File: src/rtl/rr_priority_encoder.sv
// Registered N-input arbiter/encoder: grants one active request as binary index d and one-hot oh,
// held under valid/ready. Round-robin when RR_PRIORITY_EN is defined, lowest-index-first otherwise.
module rr_priority_encoder #(
  parameter int N = 8
) (
  input  logic                 clk,
  input  logic                 rst_n,
  input  logic [N-1:0]         a,
  input  logic                 ready,
  output logic                 valid,
  output logic [$clog2(N)-1:0] d,
  output logic [N-1:0]         oh
);
  localparam int W = $clog2(N);

  typedef enum logic {S_IDLE, S_HOLD} state_t;

  state_t       r_state;
  logic         r_valid;
  logic [W-1:0] r_d;
  logic [N-1:0] r_oh;

  logic [W-1:0] w_search_base;
  logic [W-1:0] w_win;
  logic         w_hit;
  logic [W:0]   w_sum;

`ifdef RR_PRIORITY_EN
  logic [W-1:0] r_ptr;
  logic [W-1:0] w_next_ptr;

  assign w_next_ptr = (r_d == W'(N - 1)) ? '0 : r_d + W'(1);
  // On a handshake the new winner is searched from the advanced pointer in the same cycle.
  assign w_search_base = (r_state == S_HOLD) ? w_next_ptr : r_ptr;
`else
  assign w_search_base = '0;
`endif

  // Scan from the base upward, wrapping modulo N (not 2^W) so non-power-of-2 N stays in range.
  always_comb begin
    w_hit = 1'b0;
    w_win = '0;
    w_sum = '0;
    for (int k = 0; k < N; k++) begin
      w_sum = {1'b0, w_search_base} + (W+1)'(k);
      if (w_sum >= (W+1)'(N)) begin
        w_sum = w_sum - (W+1)'(N);
      end
      if (!w_hit && a[w_sum[W-1:0]]) begin
        w_hit = 1'b1;
        w_win = w_sum[W-1:0];
      end
    end
  end

  always_ff @(posedge clk) begin
    if (!rst_n) begin
      r_state <= S_IDLE;
      r_valid <= 1'b0;
      r_d     <= '0;
      r_oh    <= '0;
`ifdef RR_PRIORITY_EN
      r_ptr   <= '0;
`endif
    end else begin
      case (r_state)
        S_IDLE: begin
          if (w_hit) begin
            r_state <= S_HOLD;
            r_valid <= 1'b1;
            r_d     <= w_win;
            r_oh    <= N'(1) << w_win;
          end
        end
        S_HOLD: begin
          if (ready) begin
`ifdef RR_PRIORITY_EN
            r_ptr <= w_next_ptr;
`endif
            if (w_hit) begin
              r_valid <= 1'b1;
              r_d     <= w_win;
              r_oh    <= N'(1) << w_win;
            end else begin
              r_state <= S_IDLE;
              r_valid <= 1'b0;
              r_oh    <= '0;
            end
          end
        end
        default: r_state <= S_IDLE;
      endcase
    end
  end

  assign valid = r_valid;
  assign d     = r_d;
  assign oh    = r_oh;

endmodule

File: config.mk
export PLATFORM = ihp-sg13g2
export DESIGN_NAME = rr_priority_encoder
export DESIGN_NICKNAME = d
export VERILOG_FILES = /design/src/rtl/rr_priority_encoder.sv
export SDC_FILE = /design/constraint.sdc
export NUM_CORES = 1
export LEC_CHECK = 0
export ABC_CLOCK_PERIOD_IN_PS = 1200
export BUFFER_PORTS_ARGS = -buffer_cell sg13g2_buf_1
export CORE_MARGIN = 18
export CORE_UTILIZATION = 25
export DETAILED_ROUTE_END_ITERATION = 8
export GPL_ROUTABILITY_DRIVEN = 1
export PLACE_DENSITY_LB_ADDON = 0.1
export SYNTH_ARGS = -nofsm -noshare
export SYNTH_HDL_FRONTEND = slang
export SYNTH_SLANG_ARGS = --single-unit
File: constraint.sdc
create_clock -name clk -period 1.2 [get_ports clk]
set_input_delay 0.12 -clock clk [delete_from_list [all_inputs] [get_ports clk]]
set_output_delay 0.12 -clock clk [all_outputs]
set_load 0.02 [all_outputs]
Yosys cells after proc, flatten, opt, wreduce, memory -nomap -nowiden:

Index checks and enable logic that the tools add are counted.

* equal/unequal tests: 2
* shift operators: 1
* multiplexer cells: 28
* bitwise operators: 1
* reduce and logical (&&, ||, !) cells: 15

Operators by type and width (number)
* two-way mux 3 bit: 8
* two-way mux 8 bit: 3
* one-hot mux 8 bit (2 select lines): 1
* two-way mux 1 bit: 13
* << shifter 1 x 3 -> 8 bit (first input constant): 1
* logical AND 1 bit: 7
* logical NOT 1 bit: 7
* one-hot mux 3 bit (2 select lines): 1
* != test 2 bit (second input constant): 2
* one-hot mux 1 bit (2 select lines): 2
* AND reduction 2 bit: 1
* inverter 1 bit: 1

* bits in registers: 13
* bits of input ports: 11
* output and inout bits: 12
* logic and storage cells: 51

Depth between registers and ports, before layout:

Gate-level depths: netlist (run 1).

* depth in word-level cells: 26
* mapped depth: 4
* gate-level depth less buffers: 4

Worst setup path before layout (run 1):

No wires, ideal clock.

* kind: register to register
* start: reg r_state
* end: reg r_d[0], in the netlist d[0]
* setup time: 0.129 ns
* arrival: 0.731 ns
* required time: 1.071 ns
* slack: 0.339 ns
* cell stages (with the launch flop): 5
* path buffers: 1
* clock period less this slack: 0.861 ns
* path through: dfrbpq_1 > nor2b_1 > buf_1 > nor3_1 > nor3_1

* longest elaborated chain between the ends: 2
* elaborated cells on any way between the ends: 3
* classes of those cells: eq/ne (1); mux (1); bitwise (1)

RTL lines
* from (decl): line 18 `state_t r_state;`
* from (signal assigned): line 58 `r_state <= S_IDLE;`
* from (signal assigned): line 69 `r_state <= S_HOLD;`
* from (signal assigned): line 85 `r_state <= S_IDLE;`
* inverter 1 bit
* one-hot mux 3 bit (2 select lines): line 66 `case (r_state)`
* to (signal assigned): line 71 `r_d <= w_win;`
* to (signal assigned): line 82 `r_d <= w_win;`
* to (decl): line 20 `logic [W-1:0] r_d;`

Several ways; a longest one is shown, not always the timed one.
A chain may end at the register's enable or synchronous reset.

Final worst setup path (run 1):

* start: reg r_state
* end: reg r_oh[6], in the netlist oh[6]

* longest elaborated chain between the ends: 3
* elaborated cells on any way between the ends: 5
* classes of those cells: eq/ne (2); mux (1); bitwise (1); reduce/logical (1)

RTL lines
* inverter 1 bit
* != test 2 bit (no source line)
* AND reduction 2 bit (no source line)
* to (signal assigned): line 72 `r_oh <= N'(1) << w_win;`
* to (signal assigned): line 83 `r_oh <= N'(1) << w_win;`
* to (decl): line 21 `logic [N-1:0] r_oh;`

Several ways; a longest one is shown, not always the timed one.

==> run metrics, run 1 <==
status=finished, final reports clean; Fmax=roughly 1.0 GHz; DR vias/cell=approximately 5.6; Synth top area share=between 40 and 50%; Overflow after GRT=0; I/O Buffers=22; placed cells=about 120; share of cells above drive strength 1=under 10%; DR vias=between 600 and 700; synth top area cells=dfrbpq_1, a21oi_1, o21ai_1; Num CTS Buffers=3; antenna cells=0; max-fanout violation count=0; post-layout min period=0.956 ns; Clock Tree Root=buf_4; Tapcells=0; crit path from=r_state$_SDFF_PN0_; ys flop type=dfrbpq_1; nets=135; required time of the critical path=1.26 ns; vias in the first global route=680; reg-to-reg critical path startpoint=r_state$_SDFF_PN0_; Pre-antenna DRT Iters=4; CP Depth=5; worst skew pair latency=0.18 ns; Data arrival, critical path=1.01 ns; Die H=108 um; Worst Path Max Fanout=8; Setup Total Neg Slack=0 ns; RSZ-0062 raised after global routing=no; core footprint=just under 5000 um^2; DIE WIDTH=between 100 and 150 um; fillers=~340; VDD IR max=around 2.0 mV; leading cell types by count after synthesis=dfrbpq_1, a21oi_1, nor2_1, o21ai_1, nor3_1; Final period util=approximately four fifths; worst path cell trace=nor2b_1 > buf_1 > nor2_1 > nand3_1 > a21oi_1; H-tree Lvls=1; total die area=about 12000 um^2; Mapped Area=1290 um^2; global-route wire length before repair=4.33 mm; Sink Count=13; Worst Reg-to-Reg Cells=5; CTS tree=built; cell count after synthesis=82; CP top delay family=simple AND/OR/NAND/NOR gates; DRT antenna net count=0; DR iter-0 viols=28; Ports=23; MaxCap Viol Count=0; sequential area share after synthesis=about half; Setup-failing EPs final=0; capture point of the worst path=oh[6]$_SDFFE_PN0P_; routed length per instance=22.8 um; post-placement cell area=approximately 1600 um^2; slowest cell delay on critical path=roughly 0.24 ns; Crit. End Element=flip-flop; Synth cell types=23; row count=18; Buf+Inv Stages, Crit Path=1; worst-margin pin slew=about 0.28 ns; final wirelength=between 2 and 3 mm; worst clock skew=roughly 0.00072 ns; Clock transition at path regs=about 0.05 ns; cell with the largest stage delay on the worst path=dfrbpq_1; largest area contributor in the netlist=dfrbpq_1; Initial Util=26.5%; Setup Fix Bufs, Post-CTS=0; Hold Vio Cnt, Final=0; DRC=0; top-count cell post-synth=dfrbpq_1; initial antenna violation count=0; RD Place Congestion=between 0.4 and 0.5; Area Growth Syn to Fin=24.6%; Leak=between 0.2 and 0.25 uW; hold path cells=3; cts hold-fix bufs=0; Post-DP HPWL=2.30 mm; post-route design area=around 1600 um^2; FF+latch count, synth=13; R2R Setup Slk=between 0.2 and 0.25 ns; maximum clock path buffer count=2; synth warn=1; Power, Total=~900 uW; Avg Cell Area, Syn=around 16 um^2; Layout Cells excl Fill=123; total global-route track usage=between 3 and 4%; hold crit path type=primary input to flip-flop; worst rel slew slack=between 80% and 90%; critical path type=flip-flop to flip-flop; PD cells=between 500 and 600 nW/um^2; largest net degree at the start of global routing=9; Final Max Tran Viols=0; post-CTS sizing=0; Setup crit start kind=flip-flop; r2r endpoint=oh[6]$_SDFFE_PN0P_
-- power breakdown --
part	switching [uW]	internal (uW)	total (uW)
combinational	53.2	27.2	80.4
clock	96.7	94.9	192
sequential	5.99	600	606
-- how the worst min path moves through the flow --
stage	start	end	slack (ns)
after floorplan	rst_n	d[2]$_SDFFE_PN0P_	0.21
after global placement	d[2]$_SDFFE_PN0P_	d[2]$_SDFFE_PN0P_	0.28
after detailed placement	d[2]$_SDFFE_PN0P_	d[2]$_SDFFE_PN0P_	0.28
after CTS	a[7]	oh[7]$_SDFFE_PN0P_	0.14
after global routing	a[7]	oh[7]$_SDFFE_PN0P_	0.15
final	a[7]	oh[7]$_SDFFE_PN0P_	0.14
-- metal layers --
metal,GRT usage [%],wire [um],vias up
Metal1,-,-,379
Metal5,0,0,-
Metal4,0,35,0
Metal2,8.73,1530,299
Metal3,5.78,1230,8
-- flip-flops by register name (all words and copies together), names as in the netlist --
signal   cells
d            3
oh           8
r_state      1
valid        1
-- cells in the final DEF (no fill, tap or decap) --
cell type	netlist	layout
nand3_1	3	3
nor4_1	4	4
nor3_1	5	5
nor3_2	1	1
a22oi_1	3	3
nand2b_1	1	1
a21oi_1	12	12
nand3b_1	3	3
buf_4	0	3
nand4_1	1	1
o21ai_1	7	7
and3_1	2	2
nor2b_1	1	1
dfrbpq_1	13	13
a221oi_1	1	1
buf_1	2	27
tiehi	1	13
nor2_1	7	7
nand2b_2	1	1
or3_1	1	1
inv_1	4	5
nand2_1	4	4
and2_1	3	3
or4_2	2	2
-- per-stage QoR --
step           setup WS [ns]  hold WS (ns)  utilization [%]
2_1_floorplan          0.339         0.212                -
3_3_place_gp           0.121         0.276             32.1
3_5_place_dp          0.0805         0.276             32.1
4_1_cts                0.230         0.138             33.1
5_1_grt                0.168         0.148             33.1
6_report               0.244         0.141             33.1
-- cells by family (layout without fill, tap and decap cells) --
kind of cell	count (synthesis)	in the layout	share of synthesized area (%)
and+or+nand+nor	39	39	30.3
AOI/OAI and AO/OA	23	23	17.0
DFF	13	13	49.3
buffers and inverters	6	35	2.81
other	1	13	0.562
-- area by class of cell --
class                      instances  area, um^2  area share (%)
multi-input combinational         62         611            38.0
clock buffer                       3        43.5            2.71
tie                               13        94.3            5.86
timing repair buffer              27         196            12.2
clock inverter                     1        5.44           0.338
inverter                           4        21.8            1.35
sequential                        13         637            39.6
-- tightest hold or removal path, cell delays in order --
cell and delay [ns]:
buf_1 0.07, nand3_1 0.04, a21oi_1 0.05
(Power assumes the default switching activity.)
==> run 2, diff against run 1 <==
ABC_CLOCK_PERIOD_IN_PS = 800   (was 1200)
clock period = 0.8 ns   (was 1.2 ns; I/O delays follow)
==> run 2 against run 1 <==
Sequential share of layout area is 5.4 points lower. Fmax increased by 22%. Clock power grew 52%. Worst hold slack improved by 0.036 ns. Wire length rose by 7.5%. Largest power group unchanged.
==> run metrics, run 2 (synthesis gave the netlist of run 1 again) <==
critical path type=flip-flop to flip-flop; Data arrival, critical path=around 0.85 ns; RSZ-0062 raised after global routing=yes; maximum clock path buffer count=2; Crit. End Element=flip-flop; Sw Ratio=between 10% and 20%; Overflow after GRT=0; DIE WIDTH=~110 um; max reg flops=8; Setup crit start kind=flip-flop; worst-margin pin slew=about 0.2 ns; Setup-failing EPs final=0; Leak=between 0.15 and 0.2 uW; clock share of power=roughly 22%; Comb power frac=a little under an eighth; initial antenna violation count=0; CTS tree=built; worst skew pair latency=roughly 0.18 ns; switching power total=approximately 250 uW; routed length per instance=slightly above 20 um; share of cells above drive strength 1=roughly 17%; vias in the first global route=just under 800; internal power=roughly 1100 uW; post-route design area=between 1500 and 2000 um^2; post-layout min period=0.787 ns; Final Max Tran Viols=0; DR vias/cell=roughly 5.6; routed wl Metal3=around 1.4 mm; max-fanout violation count=0; final wirelength=about 3 mm; min-delay src=rst_n; DR iter-0 viols=59; Final period util=about 100%; Final Hold Slack=about 0.18 ns; commonest non-fill, non-tap cell in the layout=buf_1; global-route wire length before repair=~4.7 mm; crit path from=r_state$_SDFF_PN0_; antenna cells=0; DR top layer=Metal5; Metal4 Wirelength=about 80 um; Num CTS Buffers=3; slowest cell delay on critical path=about 0.20 ns; Ports=23; MaxCap Viol Count=0; required time of the critical path=roughly 0.86 ns; Sink Count=13; Pre-antenna DRT Iters=4; worst path cell trace=nor2b_2 > nor3_1 > a22oi_1 > nand3_1; post-placement cell area=1720 um^2; Hold Vio Cnt, Final=0; Reg power frac=between 60 and 70%; DR vias=810; Fmax=between 1 and 1.5 GHz; Clock transition at path regs=0.05 ns; total global-route track usage=3.80%; Clock Tree Root=buf_4; status=finished, final reports clean; leading cell types in the layout, fill and taps excluded=buf_1, tiehi, dfrbpq_1; largest net degree at the start of global routing=9; row count=18; Initial Util=26.5%; Die H=108 um; Tapcells=0; RD Place Congestion=about 0.46; PD cells=728 nW/um^2; hold crit path type=primary input to flip-flop; total die area=around 12000 um^2; worst clock skew=0.00580 ns; Area Growth Syn to Fin=44.7%; cell with the largest stage delay on the worst path=dfrbpq_2; core footprint=just under 5000 um^2; VDD IR max=between 10 and 15 mV; Worst Path Max Fanout=6; Metal2 wire length=about 1.5 mm; Post-DP HPWL=about 2.5 mm; nets=157; DRT antenna net count=0; H-tree Lvls=1; worst rel slew slack=92.0%; I/O Buffers=22; reg-to-reg critical path startpoint=r_state$_SDFF_PN0_; DRC=0
==> run 2: cell count changes in the layout (fill, tap and decap cells not counted), sizes merged <==
cell,before,now
buf,30,52
==> run 2: power by group through the flow <==
stage / sequential [uW] / clock (uW) / combinational, uW
2_1_floorplan: 933 / 0 / 56.2
3_3_place_gp: 921 / 0 / 141
3_5_place_dp: 921 / 0 / 141
4_1_cts: 909 / 307 / 148
5_1_grt: 909 / 328 / 178
6_report: 909 / 292 / 159
==> run 2: per-stage QoR <==
| step | util (%) | instances | power [uW] | worst slack [ns] | setup TNS, ns |
|---|---|---|---|---|---|
| 2_1_floorplan | - | 94 | 989 | -0.00668 | -0.00668 |
| 3_3_place_gp | 35.4 | 140 | 1060 | -0.128 | -1.34 |
| 3_5_place_dp | 35.4 | 140 | 1060 | -0.140 | -1.43 |
| 4_1_cts | 36.9 | 144 | 1360 | 0.00306 | 0 |
| 5_1_grt | 38.4 | 145 | 1410 | -0.0456 | -0.255 |
| 6_report | 38.4 | 145 | 1360 | 0.0133 | 0 |
==> run 2: per-layer routing <==
layer   track usage [%]  vias to the layer above
Metal1                -                      425
Metal3             6.24                       26
Metal5                0                        -
Metal2             9.32                      353
Metal4                0                        6
==> run 2: path summary, 6_finish.rpt <==
check	cells past startpoint	end	slack, ns
min reg2reg	2	valid$_SDFFE_PN0P_	0.29
max	4	oh[3]$_SDFFE_PN0P_	0.01
min	4	d[2]$_SDFFE_PN0P_	0.18
max reg2reg	4	oh[3]$_SDFFE_PN0P_	0.01
==> run 2: worst max-delay path, delay by kind of cell (launching register included) <==
kind,cells,cell delay [ns]
and+or+nand+nor,3,0.37
DFF,1,0.20
AOI/OAI and AO/OA,1,0.09
==> run 2: timing repair <==
| item | CTS | global route |
|---|---|---|
| pin swaps | 0 | 16 |
| resized for setup | 4 | 10 |
| hold buffers | 0 | 0 |
| setup endpoints to repair | 7 | 13 |
| setup buffers | 0 | 1 |
==> run 2: layout make-up <==
type | count | area, um^2
sequential | 13 | 639
multi-input combinational | 62 | 684
timing repair buffer | 49 | 381
clock inverter | 1 | 5.44
inverter | 4 | 21.8
fill | 339 | 3000
clock buffer | 3 | 43.5
tie | 13 | 94.3
==> run 3, diff against run 2 <==
ABC_AREA = 1   (was default)
==> run 3 against run 2 <==
The flow now finishes with violations (negative setup slack). Global-route usage increased by 0.074 points. Via count decreased by 9.3%. Non-clock buffer count increased by 3. First-iteration DRC count decreased by 14%. Final area increased by 2.3%. Core utilization increased by 0.89 points. Sequential share of layout area decreased by 0.87 points. Sequential cell count unchanged. Clock-buffer cell count unchanged. Final cell count increased by 12%. Sequential power increased by 0.6%. Area after synthesis decreased by 0.14%.
==> run metrics, run 3 <==
worst skew pair latency=0.18 ns; Synth top area share=roughly half; failing checks=negative setup slack; Post-DP HPWL=around 2.3 mm; commonest non-fill, non-tap cell in the layout=buf_1; maximum clock path buffer count=2; DR vias=about 740; Power, Total=1420 uW; critical path type=primary input to flip-flop; Tapcells=0; total die area=between 10000 and 15000 um^2; nets=175; global-route wire length before repair=4.74 mm; PD cells=about 740 nW/um^2; Clock Tree Root=buf_4; largest net degree at the start of global routing=9; Setup-failing EPs final=6; Mapped Area=between 1000 and 1500 um^2; VDD IR max=around 13 mV; worst clock skew=0.00695 ns; max-fanout violation count=0; Hold Vio Cnt, Final=0; routed length per instance=17.5 um; status=complete, but fails checks; worst rel slew slack=approximately 93%; share of cells above drive strength 1=roughly 15%; FF+latch count, synth=13; vias in the first global route=about 840; fillers=between 300 and 400; Layout Cells excl Fill=approximately 160; area of the multi-input gates=617 um^2; Num CTS Buffers=3; I/O Buffers=22; hold crit path type=primary input to flip-flop; Ports=23; initial antenna violation count=0; core footprint=4870 um^2; Die H=~110 um; RSZ-0062 raised after global routing=yes; Synth cell types=16; Area Growth Syn to Fin=48.2%; Fmax=about 1.2 GHz; CTS tree=built; required time of the critical path=between 0.8 and 0.9 ns; Initial Util=between 20% and 30%; Pre-antenna DRT Iters=2; top-count cell post-synth=nand2_1; DRT antenna net count=0; Overflow after GRT=0; post-route setup slack=-0.0304 ns; Final period util=104%; DR iter-0 viols=51; DRC=0; Final Max Tran Viols=0; Worst Path Max Fanout=8; antenna cells=0; Leak=~0.19 uW; DIE WIDTH=108 um; placed cells=between 150 and 200; DR vias/cell=between 4 and 5; sequential area share after synthesis=between 40% and 50%; max reg flops=8; pre-CTS setup slack=-0.278 ns; Setup crit start kind=primary input; Avg Cell Area, Syn=between 10 and 15 um^2; cell count after synthesis=95; Crit. End Element=flip-flop; MaxCap Viol Count=0; leading cell types by count after synthesis=nand2_1, dfrbpq_1, inv_1, nor2_1, nand3_1; leading cell types in the layout, fill and taps excluded=buf_1, nand2_1, inv_1, dfrbpq_1, tiehi; Clock transition at path regs=0.06 ns; Sink Count=13; H-tree Lvls=1; worst-margin pin slew=roughly 0.19 ns; cts hold-fix bufs=0; synth warn=1; synth top area cells=dfrbpq_1, nand2_1, nand3_1; final wirelength=~2.8 mm; largest area contributor in the netlist=dfrbpq_1; post-layout min period=slightly above 0.8 ns; Data arrival, critical path=slightly below 0.9 ns; register area=between 600 and 700 um^2; ys flop type=dfrbpq_1; total global-route track usage=3.87%; row count=18; RD Place Congestion=0.454
## run 3: cells by family (layout without fill, tap and decap cells)
kind of cell	Yosys count	count (layout)	synth area share, %
buffers and inverters	13	69	5.49
other	1	13	0.563
AOI/OAI and AO/OA	9	9	6.33
and+or+nand+nor	59	59	38.3
DFF	13	13	49.4
## run 3: per-layer routing
metal	track usage (%)	wire, um	up-vias
Metal3	5.82	1170	2
Metal2	10.2	1660	299
Metal5	0	0	-
Metal4	0	10	0
Metal1	-	-	434
## run 3: metrics by stage
stage	hold slack (ns)	TNS (ns)	instance area [um^2]	utilization, %
finish	0.162	-0.113	1910	39.3
global route	0.173	-1.11	1910	39.3
CTS	0.159	-0.211	1890	38.8
detailed placement	0.297	-2.82	1740	35.8
global placement	0.294	-2.55	1740	35.8
floorplan	0.166	-1.39	1380	-
## run 3: worst paths after layout
path / startpoint / endpoint / slack, ns / depth (start not counted)
max: a[1] / oh[4]$_SDFFE_PN0P_ / -0.03 / 10
min reg2reg: oh[3]$_SDFFE_PN0P_ / oh[3]$_SDFFE_PN0P_ / 0.31 / 2
min: rst_n / oh[3]$_SDFFE_PN0P_ / 0.16 / 3
max reg2reg: r_state$_SDFF_PN0_ / oh[4]$_SDFFE_PN0P_ / -0.03 / 8
## run 3: repair_timing
action / in CTS / in global routing
pin swaps: 1 / 0
setup buffers: 2 / 0
setup endpoints to repair: 8 / 12
gates resized for setup: 14 / 7
cloned: 0 / 0
## run 3: area by class of cell
| type | instances | share of cell area [%] |
|---|---|---|
| clock buffer | 3 | 2.28 |
| tie | 13 | 4.93 |
| multi-input combinational | 68 | 32.3 |
| inverter | 13 | 3.98 |
| sequential | 13 | 33.3 |
| clock inverter | 1 | 0.285 |
| timing repair buffer | 52 | 23.0 |
## run 3: where the power goes
group	total (uW)	internal [uW]	switching, uW
clock network	315	143	171
logic	186	83.1	103
registers	914	906	8.46
total	1420	1130	283
## run 3: critical path, stage by stage
cell and delay (ns):
buf_16 0.06, nor2_2 0.06, nand3_1 0.10, nor3_2 0.10, nand3_1 0.12, nand2_2 0.06
nand2_2 0.11, buf_2 0.12, nand2_2 0.04, a21oi_2 0.05
